[src/rtl/pipeline_hazard_ctrl_if.sv]
// Hazard-detection inputs and pipeline control outputs shared between the
// pipeline datapath (master) and the hazard/sequencing controller (slave).
interface pipeline_hazard_ctrl_if #(
   parameter int unsigned CNT_W = 32
);
   logic             id_ex_memread;
   logic [4:0]       id_ex_rd;
   logic [4:0]       if_id_rs1;
   logic [4:0]       if_id_rs2;
   logic             ex_mem_branch;
   logic             ex_mem_zero;
   logic             halt_req;
   logic             pc_write;
   logic             if_id_write;
   logic             if_id_flush;
   logic             id_ex_flush;
   logic             ex_mem_flush;
   logic             halt_ack;
   logic [1:0]       state;
   logic [CNT_W-1:0] stall_cnt;
   logic [CNT_W-1:0] flush_cnt;

   modport master (
      output id_ex_memread, id_ex_rd, if_id_rs1, if_id_rs2,
             ex_mem_branch, ex_mem_zero, halt_req,
      input  pc_write, if_id_write, if_id_flush, id_ex_flush, ex_mem_flush,
             halt_ack, state, stall_cnt, flush_cnt
   );

   modport slave (
      input  id_ex_memread, id_ex_rd, if_id_rs1, if_id_rs2,
             ex_mem_branch, ex_mem_zero, halt_req,
      output pc_write, if_id_write, if_id_flush, id_ex_flush, ex_mem_flush,
             halt_ack, state, stall_cnt, flush_cnt
   );
endinterface

[src/rtl/pipeline_hazard_ctrl.sv]
// Load-use stall, taken-branch squash and halt drain/freeze sequencing for the
// 5-stage core, with saturating stall and flush event counters.
module pipeline_hazard_ctrl #(
   parameter int unsigned DRAIN_CYCLES = 4,
   parameter int unsigned CNT_W        = 32
) (
   input  logic                   clk,
   input  logic                   reset,
   pipeline_hazard_ctrl_if.slave  hz
);

   localparam int unsigned DW = 4;

   typedef enum logic [1:0] {
      ST_RUN    = 2'd0,
      ST_DRAIN  = 2'd1,
      ST_HALTED = 2'd2
   } state_e;

   state_e           state_q, state_d;
   logic [DW-1:0]    drain_q, drain_d;
   logic             halt_ack_q, halt_ack_d;
   logic [CNT_W-1:0] stall_cnt_q, stall_cnt_d;
   logic [CNT_W-1:0] flush_cnt_q, flush_cnt_d;

   logic load_use;
   logic taken;
   logic stall_inc;
   logic flush_inc;

   assign load_use = hz.id_ex_memread && (hz.id_ex_rd != 5'd0) &&
                     ((hz.id_ex_rd == hz.if_id_rs1) || (hz.id_ex_rd == hz.if_id_rs2));
   assign taken    = hz.ex_mem_branch && hz.ex_mem_zero;

   always_ff @(posedge clk or posedge reset) begin
      if (reset) begin
         state_q     <= ST_RUN;
         drain_q     <= '0;
         halt_ack_q  <= 1'b0;
         stall_cnt_q <= '0;
         flush_cnt_q <= '0;
      end else begin
         state_q     <= state_d;
         drain_q     <= drain_d;
         halt_ack_q  <= halt_ack_d;
         stall_cnt_q <= stall_cnt_d;
         flush_cnt_q <= flush_cnt_d;
      end
   end

   // Next-state and pipeline control decode; the unused encoding behaves as RUN.
   always_comb begin
      state_d         = state_q;
      drain_d         = drain_q;
      hz.pc_write     = 1'b1;
      hz.if_id_write  = 1'b1;
      hz.if_id_flush  = 1'b0;
      hz.id_ex_flush  = 1'b0;
      hz.ex_mem_flush = 1'b0;
      stall_inc       = 1'b0;
      flush_inc       = 1'b0;

      case (state_q)
         ST_DRAIN: begin
            hz.if_id_flush  = 1'b1;
            hz.pc_write     = taken;
            hz.id_ex_flush  = taken;
            hz.ex_mem_flush = taken;
            flush_inc       = taken;
            if (!hz.halt_req) begin
               state_d = ST_RUN;
            end else if (drain_q == '0) begin
               state_d = ST_HALTED;
            end else begin
               drain_d = drain_q - DW'(1);
            end
         end

         ST_HALTED: begin
            hz.pc_write    = 1'b0;
            hz.if_id_write = 1'b0;
            hz.if_id_flush = 1'b1;
            hz.id_ex_flush = 1'b1;
            if (!hz.halt_req) begin
               state_d = ST_RUN;
            end
         end

         default: begin
            state_d = ST_RUN;
            if (taken) begin
               hz.if_id_flush  = 1'b1;
               hz.id_ex_flush  = 1'b1;
               hz.ex_mem_flush = 1'b1;
               flush_inc       = 1'b1;
            end else if (load_use) begin
               hz.pc_write    = 1'b0;
               hz.if_id_write = 1'b0;
               hz.id_ex_flush = 1'b1;
               stall_inc      = 1'b1;
            end
            if (hz.halt_req) begin
               state_d = ST_DRAIN;
               drain_d = DW'(DRAIN_CYCLES - 1);
            end
         end
      endcase

      halt_ack_d  = (state_d == ST_HALTED);
      stall_cnt_d = (stall_inc && (stall_cnt_q != '1)) ? stall_cnt_q + CNT_W'(1) : stall_cnt_q;
      flush_cnt_d = (flush_inc && (flush_cnt_q != '1)) ? flush_cnt_q + CNT_W'(1) : flush_cnt_q;
   end

   assign hz.halt_ack  = halt_ack_q;
   assign hz.state     = state_q;
   assign hz.stall_cnt = stall_cnt_q;
   assign hz.flush_cnt = flush_cnt_q;

endmodule

[src/flat_wrapper.sv]
// flat-port wrapper written by rule: the top's interface ports become plain ports
module pipeline_hazard_ctrl_flat 
#(
   parameter int unsigned DRAIN_CYCLES = 4,
   parameter int unsigned CNT_W        = 32
)
  (clk, reset, hz_id_ex_memread, hz_id_ex_rd, hz_if_id_rs1, hz_if_id_rs2, hz_ex_mem_branch, hz_ex_mem_zero, hz_halt_req, hz_pc_write, hz_if_id_write, hz_if_id_flush, hz_id_ex_flush, hz_ex_mem_flush, hz_halt_ack, hz_state, hz_stall_cnt, hz_flush_cnt);
  pipeline_hazard_ctrl_if #(.CNT_W(CNT_W)) hz_i ();
  input  logic clk;
  input  logic reset;
  input wire logic [$bits(hz_i.id_ex_memread)-1:0] hz_id_ex_memread;
  input wire logic [$bits(hz_i.id_ex_rd)-1:0] hz_id_ex_rd;
  input wire logic [$bits(hz_i.if_id_rs1)-1:0] hz_if_id_rs1;
  input wire logic [$bits(hz_i.if_id_rs2)-1:0] hz_if_id_rs2;
  input wire logic [$bits(hz_i.ex_mem_branch)-1:0] hz_ex_mem_branch;
  input wire logic [$bits(hz_i.ex_mem_zero)-1:0] hz_ex_mem_zero;
  input wire logic [$bits(hz_i.halt_req)-1:0] hz_halt_req;
  output wire logic [$bits(hz_i.pc_write)-1:0] hz_pc_write;
  output wire logic [$bits(hz_i.if_id_write)-1:0] hz_if_id_write;
  output wire logic [$bits(hz_i.if_id_flush)-1:0] hz_if_id_flush;
  output wire logic [$bits(hz_i.id_ex_flush)-1:0] hz_id_ex_flush;
  output wire logic [$bits(hz_i.ex_mem_flush)-1:0] hz_ex_mem_flush;
  output wire logic [$bits(hz_i.halt_ack)-1:0] hz_halt_ack;
  output wire logic [$bits(hz_i.state)-1:0] hz_state;
  output wire logic [$bits(hz_i.stall_cnt)-1:0] hz_stall_cnt;
  output wire logic [$bits(hz_i.flush_cnt)-1:0] hz_flush_cnt;
  assign hz_i.id_ex_memread = hz_id_ex_memread;
  assign hz_i.id_ex_rd = hz_id_ex_rd;
  assign hz_i.if_id_rs1 = hz_if_id_rs1;
  assign hz_i.if_id_rs2 = hz_if_id_rs2;
  assign hz_i.ex_mem_branch = hz_ex_mem_branch;
  assign hz_i.ex_mem_zero = hz_ex_mem_zero;
  assign hz_i.halt_req = hz_halt_req;
  assign hz_pc_write = hz_i.pc_write;
  assign hz_if_id_write = hz_i.if_id_write;
  assign hz_if_id_flush = hz_i.if_id_flush;
  assign hz_id_ex_flush = hz_i.id_ex_flush;
  assign hz_ex_mem_flush = hz_i.ex_mem_flush;
  assign hz_halt_ack = hz_i.halt_ack;
  assign hz_state = hz_i.state;
  assign hz_stall_cnt = hz_i.stall_cnt;
  assign hz_flush_cnt = hz_i.flush_cnt;
  pipeline_hazard_ctrl #(.DRAIN_CYCLES(DRAIN_CYCLES), .CNT_W(CNT_W)) u_core (.clk(clk), .reset(reset), .hz(hz_i));
endmodule
[config.mk]
export PLATFORM = asap7
export DESIGN_NAME = pipeline_hazard_ctrl_flat
export DESIGN_NICKNAME = d
export VERILOG_FILES = /design/src/rtl/pipeline_hazard_ctrl_if.sv /design/src/rtl/pipeline_hazard_ctrl.sv /design/src/flat_wrapper.sv
export SDC_FILE = /design/constraint.sdc
export NUM_CORES = 1
export LEC_CHECK = 0
export BUFFER_PORTS_ARGS = -buffer_cell BUFx2_ASAP7_75t_R
export CAP_MARGIN = 30
export CORE_MARGIN = 1.5
export CORE_UTILIZATION = 35
export CORNER = BC
export DETAILED_ROUTE_END_ITERATION = 8
export GPL_TIMING_DRIVEN = 0
export PLACE_DENSITY = 0.53
export SYNTH_ARGS = -nofsm -noshare
export SYNTH_HDL_FRONTEND = slang
export SYNTH_SLANG_ARGS = --single-unit
[constraint.sdc]
# times in ps, capacitances in fF
create_clock -name clk -period 260 [get_ports clk]
set_clock_uncertainty 15 [all_clocks]
set_input_delay 0 -clock clk [delete_from_list [all_inputs] [get_ports clk]]
set_output_delay 0 -clock clk [all_outputs]
set_load 2 [all_outputs]
==> metrics.md, run 1 <==
| Metric | Value |
|---|---|
| Sequential area share after synthesis | `0.453` |
| Reg-to-reg setup timing slack | `~5.9 ps` |
| Leak | `about 40 nW` |
| # DRC | `0` |
| Area growth, synth to finish | `28.3%` |
| Final Setup Violations | `0` |
| Buffers and inverters on the worst path | `1` |
| CP endpoint kind | `flop` |
| Row cnt | `47` |
| Clk buf depth | `2` |
| Total Power | `around 1 mW` |
| Ports | `93` |
| Mapped Cells | `roughly 400` |
| Post-synth top area cell | `DFFASRHQNx1` |
| Final Critical Period | `between 200 and 300 ps` |
| First-pass GRT wire length | `roughly 2100 µm` |
| Detailed Route Iter0 Violations | `70` |
| Synth top area share | `0.453` |
| Clock sinks | `70` |
| Tightest Hold Check Type | `in2reg` |
| Final Cycle Share | `0.977` |
| Post-route cell area | `about 75 µm²` |
| Most common cell after layout, fill and taps aside | `BUFx2` |
| Vias in the first global route | `around 4100` |
| Post-synthesis simple-gate area fraction | `0.218` |
| Worst skew pair latency | `about 48 ps` |
| Critical Path RT | `roughly 280 ps` |
| Synthesized-area fraction occupied by adder cells | `0.00224` |
| GRT Overall Usage | `0.0654` |
| Max transition margin | `0.618` |
| Post-synthesis compound-gate area fraction | `0.0751` |
| Core area | `around 160 µm²` |
| Crit path top cell by count | `OR3x2` |
| CTS tree | `done` |
| Layout cell share with drive strength beyond 1 | `0.409` |
| Nets@finish | `613` |
| Post-synthesis cell area | `approximately 60 µm²` |
| Average size of a mapped cell | `around 0.15 µm²` |
| Worst path depth | `6` |
| Fmax | `between 3 and 4 GHz` |
| R2r worst-path depth | `6` |
| CTS Root Cell | `BUFx4` |
| Area post-placement | `between 70 and 80 µm²` |
| DR pass1 iterations | `2` |
| R2R Path End | `u_core.hz.flush_cnt[20]` |
| Fin. Hold Viols | `0` |
| Family with the most delay on the worst path | `simple AND/OR/NAND/NOR gates` |
| VDD IR max | `around 3900 µV` |
| Worst min-delay path startpoint | `hz_halt_req` |
| Pwr dens | `about 13000 mW/mm²` |
| Number of port buffers | `between 90 and 100` |
| WL/cell | `roughly 1.9 µm` |
| Dpl ws | `-7.38 ps` |
| CP Max Fanout | `6` |
| FF-to-FF Start | `u_core.hz.flush_cnt[2]` |
| Pin count of the biggest net entering global routing | `37` |
| Max Cap Viol | `0` |
| Hold depth | `7` |
| Max-slew violation count | `0` |
| Max stage delay cell, worst path | `DFFASRHQNx1` |
| H-tree depth | `3` |
| YS warnings | `1` |
| Worst path arrival time | `around 270 ps` |
| Grt ovf | `0` |
| Largest family of logic cells by synthesized area | `simple AND/OR/NAND/NOR gates` |
| Commonest cells after routing, fill and taps aside | `BUFx2, INVx1, DFFASRHQNx1, TIEHIx1, XNOR2x2` |
| DIE WIDTH | `between 15 and 20 µm` |
| Status | `complete, no violations` |
| Slowest stage delay, CP | `roughly 53 ps` |
| Placer Congestion | `between 0.5 and 0.6` |
| Ant diodes | `0` |
| Worst-path cell chain | `OR4x2 -> OR3x2 -> OR3x2 -> BUFx6f -> OR3x1 -> XNOR2x2` |
| Final WS setup | `between 5 and 6 ps` |
| Worst slew pin tran | `roughly 120 ps` |
| Via count | `around 4300` |
| Post-route ant nets | `0` |
| Final WL | `1310 µm` |
| Xor and xnor area share after synthesis | `0.180` |
| DP Wirelength | `1000 µm` |
| Fillers | `875` |
| Initial core utilization | `0.358` |
| Core Util, Final | `0.459` |
| Yosys reg bits | `70` |
| Inserted Clock Buffers | `9` |
| Largest cells by area after synthesis | `DFFASRHQNx1, XNOR2x2, OR3x1` |
| Setup crit start kind | `flop` |
| DIE HEIGHT | `between 15 and 20 µm` |
| Vias per std cell | `approximately 6.2` |
| Hold WS | `8.11 ps` |
| Unique masters post-synth | `30` |
| Hold endpoint | `u_core.hz.halt_ack` |
| Clock transition at path regs | `around 17 ps` |
| Setup CP Type | `reg2reg` |
| Total die area | `254 µm²` |
[synth_stat cells, drive strengths merged]
| cell | count |
|---|---|
| INV | 75 |
| DFFASRHQN | 70 |
| XNOR2 | 65 |
| OR3 | 44 |
| OR4 | 33 |
| OR5 | 16 |
| AO21 | 14 |
| OR2 | 13 |
| OA21 | 12 |
| BUF | 11 |
| NOR2 | 8 |
| OAI21 | 8 |
| NAND2 | 7 |
| AND2 | 5 |
| AOI211 | 3 |
| OA211 | 3 |
| AND4 | 2 |
| AND5 | 2 |
| AND3 | 1 |
| MAJ | 1 |
| NOR3 | 1 |
| OA22 | 1 |
| TIEHI | 1 |
[worst register-to-register path, stage by stage (launching register included)]
cell,delay [ps]
DFFASRHQNx1,53
OR4x2,40
OR3x2,34
OR3x2,34
BUFx6f,19
OR3x1,24
XNOR2x2,22
[final cells by class]
| type | count | area, µm² | share of cell area |
|---|---|---|---|
| buffer | 11 | 0.919 | 0.0122 |
| clock inverter | 2 | 0.146 | 0.00194 |
| timing repair buffer | 116 | 8.88 | 0.118 |
| multi-input combinational | 239 | 27.9 | 0.371 |
| clock buffer | 14 | 1.71 | 0.0227 |
| tie | 70 | 3.06 | 0.0407 |
| inverter | 75 | 3.31 | 0.0440 |
| tap | 94 | 2.74 | 0.0364 |
| sequential | 70 | 26.5 | 0.353 |
[worst max path at each step]
stage / end / slack [ps] / start
floorplan: u_core.hz.stall_cnt[23] / 14 / u_core.hz.stall_cnt[0]
global placement: u_core.hz.stall_cnt[5] / -7 / u_core.hz.stall_cnt[0]
detailed placement: u_core.hz.stall_cnt[5] / -7 / u_core.hz.stall_cnt[0]
CTS: u_core.hz.flush_cnt[28] / 0.3 / u_core.hz.flush_cnt[2]
global route: u_core.hz.flush_cnt[20] / -0.7 / u_core.hz.flush_cnt[2]
finish: u_core.hz.flush_cnt[20] / 6 / u_core.hz.flush_cnt[2]
[sequential cells by signal (all words and copies together), names as in the netlist]
| signal | cells |
|---|---|
| u_core.hz.flush_cnt | 32 |
| u_core.hz.state | 1 |
| u_core.hz.halt_ack | 1 |
| u_core.hz.stall_cnt | 32 |
| u_core.drain_q | 4 |
[report_power, final]
group | switching (mW) | internal (mW)
combinational | 0.134 | 0.157
sequential | 0.0423 | 0.334
clock | 0.145 | 0.165
total | 0.322 | 0.656
[routing by layer]
| layer | global-route usage | wire, µm | part of all wire |
|---|---|---|---|
| M2 | 0.144 | 516 | 0.39 |
| M4 | 0.0201 | 98 | 0.075 |
| M3 | 0.128 | 628 | 0.48 |
| M7 | 0 | 0 | 0 |
| M5 | 0.0277 | 69 | 0.053 |
| M6 | 0 | 0 | 0 |
[cells by family after synthesis]
kind of cell | count (synthesis)
AO/OA/AOI/OAI | 41
XOR/XNOR | 65
adder cells (fa/ha/maj) | 1
buffers and inverters | 86
flip-flops | 70
other | 1
AND/OR/NAND/NOR | 132
[stage by stage]
step | TNS [ps] | instances
2_1_floorplan | 0 | 465
3_3_place_gp | -82.0 | 651
3_5_place_dp | -83.8 | 652
4_1_cts | 0 | 684
5_1_grt | -0.704 | 691
6_report | 0 | 691
[what timing repair did]
| action | 4_1_cts | 5_1_grt |
|---|---|---|
| endpoints found under the hold margin | 44 | 0 |
| gates cloned | 0 | 0 |
| hold buffers | 15 | 0 |
| setup buffers | 1 | 7 |
| setup endpoints to repair | 20 | 25 |
| gates resized for setup | 1 | 3 |
| pin swaps | 0 | 2 |
Note: power is estimated with default switching activity, not from simulation.
==> run 2, diff against run 1 <==
- CAP_MARGIN: 30 -> 20
- clock period: 260 -> 288 ps (I/O delays scaled with it)
==> metrics.md, run 2 (synthesis gave the netlist of run 1 again) <==
| Metric | Value |
|---|---|
| Pwr dens | `roughly 12000 mW/mm²` |
| Gate power share | `0.271` |
| Worst skew pair latency | `roughly 48 ps` |
| Fillers | `868` |
| Nets@finish | `a little over 600` |
| Slowest stage delay, CP | `57 ps` |
| Hold_buf cts | `15` |
| Ant diodes | `0` |
| DIE WIDTH | `15.9 µm` |
| Tightest Hold Check Type | `in2reg` |
| DP Wirelength | `~1000 µm` |
| Final Setup Violations | `0` |
| Inserted Clock Buffers | `9` |
| Setup CP Type | `reg2reg` |
| Post-CTS setup repair buffer count | `0` |
| Flop pwr share | `0.403` |
| Clock share of power | `0.326` |
| Grt ovf | `0` |
| Final Critical Period | `270 ps` |
| H-tree depth | `3` |
| VDD IR max | `3310 µV` |
| Worst path arrival time | `between 200 and 300 ps` |
| Dpl cells | `652` |
| Max-slew violation count | `0` |
| GRT Overall Usage | `0.0653` |
| Max transition margin | `0.607` |
| Family with the most delay on the worst path | `simple AND/OR/NAND/NOR gates` |
| Core area | `164 µm²` |
| First-pass GRT wire length | `2080 µm` |
| Cts repair resizes | `0` |
| Crit path top cell by count | `OR4x1` |
| Vias in the first global route | `~4000` |
| Fin. Hold Viols | `0` |
| Max stage delay cell, worst path | `DFFASRHQNx1` |
| Most common cell after layout, fill and taps aside | `BUFx2` |
| Max Cap Viol | `0` |
| Ports | `a little over 90` |
| Final Cycle Share | `0.938` |
| Leak | `roughly 40 nW` |
| Row cnt | `47` |
| Initial core utilization | `0.358` |
| Clock sinks | `70` |
| Placer Congestion | `0.565` |
| Commonest cells after routing, fill and taps aside | `BUFx2, INVx1, DFFASRHQNx1, TIEHIx1, XNOR2x2` |
| Sw frac | `0.333` |
| CP endpoint kind | `flop` |
| Final WL | `between 1000 and 1500 µm` |
| Total die area | `~250 µm²` |
| Pin count of the biggest net entering global routing | `37` |
| DR pass1 iterations | `2` |
| Setup crit start kind | `flop` |
| Detailed Route Iter0 Violations | `97` |
| Via count | `4269` |
| Clock transition at path regs | `between 15 and 20 ps` |
| Non-Filler Instances | `683` |
| Critical Path RT | `308 ps` |
| Net load switching power | `0.285 mW` |
| Vias per std cell | `6.25` |
| Area growth, synth to finish | `26.9%` |
| # DRC | `0` |
| Number of port buffers | `about 90` |
| Status | `complete, no violations` |
| Worst-path cell chain | `OR4x1 -> OR4x1 -> BUFx3 -> NOR2x2 -> BUFx2 -> OR3x1 -> XNOR2x2` |
| CP Max Fanout | `10` |
| Power Internal | `about 0.57 mW` |
| Post-route ant nets | `0` |
| RSZ-0062 raised after global routing | `false` |
| Fmax | `3.70 GHz` |
| Layout cell share with drive strength beyond 1 | `0.397` |
| WL/cell | `approximately 1.9 µm` |
| Setup TNS | `0 ps` |
| DIE HEIGHT | `~16 µm` |
| CTS tree | `done` |
| CTS Root Cell | `BUFx4` |
| Worst slew pin tran | `126 ps` |
| Buffers and inverters on the worst path | `2` |
| Clk buf depth | `2` |
==> run 2: stage by stage <==
stage	hold WS (ps)	utilization	worst slack, ps	area [µm²]	power [mW]
after CTS	5.86	0.454	19.0	74.4	0.866
final	8.11	0.454	17.8	74.4	0.857
after floorplan	-15.5	-	41.8	61.6	0.513
after global placement	-0.989	0.434	21.0	71.1	0.580
after detailed placement	-0.809	0.436	20.6	71.4	0.583
after global routing	6.39	0.454	10.4	74.4	0.893
==> run 2: final timing paths <==
kind | start | endpoint | slack [ps] | cells past startpoint
setup / recovery | u_core.hz.stall_cnt[0] | u_core.hz.stall_cnt[7] | 18 | 7
hold / removal | hz_halt_req | u_core.hz.halt_ack | 8 | 7
setup reg to reg | u_core.hz.stall_cnt[0] | u_core.hz.stall_cnt[7] | 18 | 7
hold reg to reg | u_core.hz.stall_cnt[31] | u_core.hz.stall_cnt[31] | 24 | 1
max in group asynchronous | reset | u_core.hz.flush_cnt[31] | 188 | 8
min in group asynchronous | reset | u_core.hz.stall_cnt[26] | 13 | 8
==> run 2: layout make-up <==
type                       instances  area [µm²]  area share
timing repair buffer             108        8.12       0.109
inverter                          75        3.31      0.0445
multi-input combinational        239        27.8       0.375
tap                               94        2.74      0.0369
tie                               70        3.06      0.0412
clock inverter                     2       0.146     0.00196
clock buffer                      14        1.71      0.0229
buffer                            11       0.889      0.0120
sequential                        70        26.5       0.357
==> run 2: worst min-delay path, stage by stage <==
cell and delay, ps:
BUFx2 10, BUFx2 12, BUFx2 12, BUFx2 12, BUFx2 13, OA21x2 11, BUFx2 12
==> run 2: power groups by stage <==
stage	Clock, mW	Combinational (mW)	Sequential, mW
6_report	0.280	0.232	0.346
5_1_grt	0.298	0.246	0.349
4_1_cts	0.285	0.235	0.345
3_5_place_dp	0	0.230	0.352
3_3_place_gp	0	0.227	0.353
2_1_floorplan	0	0.166	0.346
==> run 2: routing by layer <==
layer	global-route usage	wire [µm]	vias to the layer above
M1	-	-	1618
M2	0.144	517	2367
M5	0.0277	69	0
M7	0	0	-
M6	0	0	0
M3	0.128	629	210
M4	0.0201	97	74
==> run 3, diff against run 2 <==
- CORE_ASPECT_RATIO: default -> 0.8
==> metrics.md, run 3 (synthesis gave the netlist of run 1 again) <==
| Metric | Value |
|---|---|
| Max stage delay cell, worst path | `DFFASRHQNx1` |
| Detailed Route Iter0 Violations | `58` |
| Setup crit start kind | `flop` |
| Clk buf depth | `2` |
| Final WS setup | `13.4 ps` |
| Worst skew pair latency | `~47 ps` |
| Vias per std cell | `between 6 and 7` |
| R2r worst-path depth | `7` |
| Final Setup Violations | `0` |
| DIE WIDTH | `17.5 µm` |
| Multi-input gate area | `27.8 µm²` |
| Post-CTS setup repair buffer count | `0` |
| DP Wirelength | `992 µm` |
| CTS Root Cell | `BUFx4` |
| Hold WS | `between 4 and 5 ps` |
| Grt ovf | `0` |
| Pin count of the biggest net entering global routing | `39` |
| Status | `complete, no violations` |
| Core area | `164 µm²` |
| RSZ-0062 raised after global routing | `false` |
| Net load switching power | `~0.28 mW` |
| Placer Congestion | `0.544` |
| Worst slew pin tran | `between 50 and 60 ps` |
| Non-Filler Instances | `approximately 670` |
| Flop pwr share | `0.401` |
| Final WL | `1290 µm` |
| Dpl ws | `slightly above 20 ps` |
| Nets@finish | `~610` |
| Fin. Hold Viols | `0` |
| GRT Overall Usage | `0.0629` |
| WL/cell | `1.92 µm` |
| Worst path arrival time | `just under 300 ps` |
| Sw frac | `0.330` |
| Core Util, Final | `0.455` |
| Fillers | `slightly below 900` |
| Vias in the first global route | `around 4000` |
| Number of port buffers | `92` |
| Hold depth | `7` |
| First-pass GRT wire length | `between 2000 and 2500 µm` |
| Critical Path RT | `just over 300 ps` |
| Worst-path cell chain | `OR4x1 -> OR4x1 -> BUFx3 -> NOR2x2 -> BUFx2 -> OR4x1 -> XNOR2x2` |
| Area growth, synth to finish | `26.9%` |
| Clock sinks | `70` |
| Total die area | `between 200 and 300 µm²` |
| Crit path top cell by count | `OR4x1` |
| Post-route ant nets | `0` |
| CP endpoint kind | `flop` |
| Leak | `40.3 nW` |
| CTS tree | `done` |
| # DRC | `0` |
| Layout cell share with drive strength beyond 1 | `0.397` |
| Slowest stage delay, CP | `between 50 and 60 ps` |
| Ports | `93` |
| Hold_buf cts | `14` |
| Inserted Clock Buffers | `9` |
| Cts repair resizes | `0` |
| Tightest Hold Check Type | `in2reg` |
| Setup TNS | `0 ps` |
| Final Cycle Share | `0.953` |
| Gate power share | `0.272` |
| Via count | `around 4300` |
| Max Cap Viol | `0` |
| Final Critical Period | `approximately 270 ps` |
| Max-slew violation count | `0` |
| Max transition margin | `0.816` |
| DR pass1 iterations | `2` |
| Clock transition at path regs | `around 17 ps` |
| Setup CP Type | `reg2reg` |
| Power Internal | `a little under 0.6 mW` |
| Row cnt | `42` |
| VDD IR max | `between 3000 and 4000 µV` |
| Most common cell after layout, fill and taps aside | `BUFx2` |
| Reg-to-reg setup timing slack | `~13 ps` |
| Storage cell area | `about 27 µm²` |
| CP Max Fanout | `10` |
| Fmax | `about 3.6 GHz` |
| Ant diodes | `0` |
| H-tree depth | `3` |
| Initial core utilization | `0.358` |
| Commonest cells after routing, fill and taps aside | `BUFx2, INVx1, DFFASRHQNx1, TIEHIx1, XNOR2x2` |
| Dpl cells | `about 640` |
| DIE HEIGHT | `14.6 µm` |
| Pwr dens | `between 10000 and 15000 mW/mm²` |
| Clock share of power | `0.327` |
## run 3: changes by cell type in the layout (fill, tap and decap cells not counted)
cell     before  now
BUFx2       118  116
BUFx8         1    3
BUFx12        2    1
BUFx16f       1    2
## run 3: power groups by stage
stage               Sequential [mW]  Combinational, mW  Clock [mW]
floorplan                     0.346              0.166           0
global placement              0.353              0.228           0
detailed placement            0.352              0.233           0
CTS                           0.345              0.237       0.290
global route                  0.348              0.247       0.300
finish                        0.345              0.234       0.281
## run 3: through the flow
stage                     instance area, µm²  power [mW]
after floorplan                         61.6       0.513
after global placement                  70.8       0.581
after detailed placement                71.4       0.584
after CTS                               74.4       0.872
after global routing                    74.4       0.896
final                                   74.4       0.860
## run 3: worst paths after layout
path,startpoint,endpoint
worst max-delay path,u_core.hz.stall_cnt[0],u_core.hz.stall_cnt[5]
worst min-delay path,hz_ex_mem_zero,u_core.hz.stall_cnt[31]
worst max register to register,u_core.hz.stall_cnt[0],u_core.hz.stall_cnt[5]
worst min register to register,u_core.drain_q[3],u_core.drain_q[3]
max in group asynchronous,reset,u_core.drain_q[3]
min in group asynchronous,reset,u_core.hz.stall_cnt[26]
## run 3: cell type report
type	count	share of cell area
Buffer	11	0.0120
Clock buffer	14	0.0235
Clock inverter	2	0.00196
Inverter	75	0.0445
Multi-Input combinational cell	239	0.375
Sequential cell	70	0.357
Tap cell	84	0.0329
Tie cell	70	0.0412
Timing Repair Buffer	108	0.113
## run 3: routing by layer
layer	GRT usage	wire, µm	vias up
M1	-	-	1618
M2	0.146	556	2384
M3	0.118	589	224
M4	0.0238	97	61
M5	0.0208	47	0
M6	0	0	0
M7	0	0	-
## run 3: worst max-delay path: cells and delay by family (launching register included)
| family | cells | cell delay [ps] |
|---|---|---|
| xor+xnor | 1 | 21 |
| simple gates | 4 | 112 |
| flops | 1 | 58 |
| buf+inv | 2 | 48 |
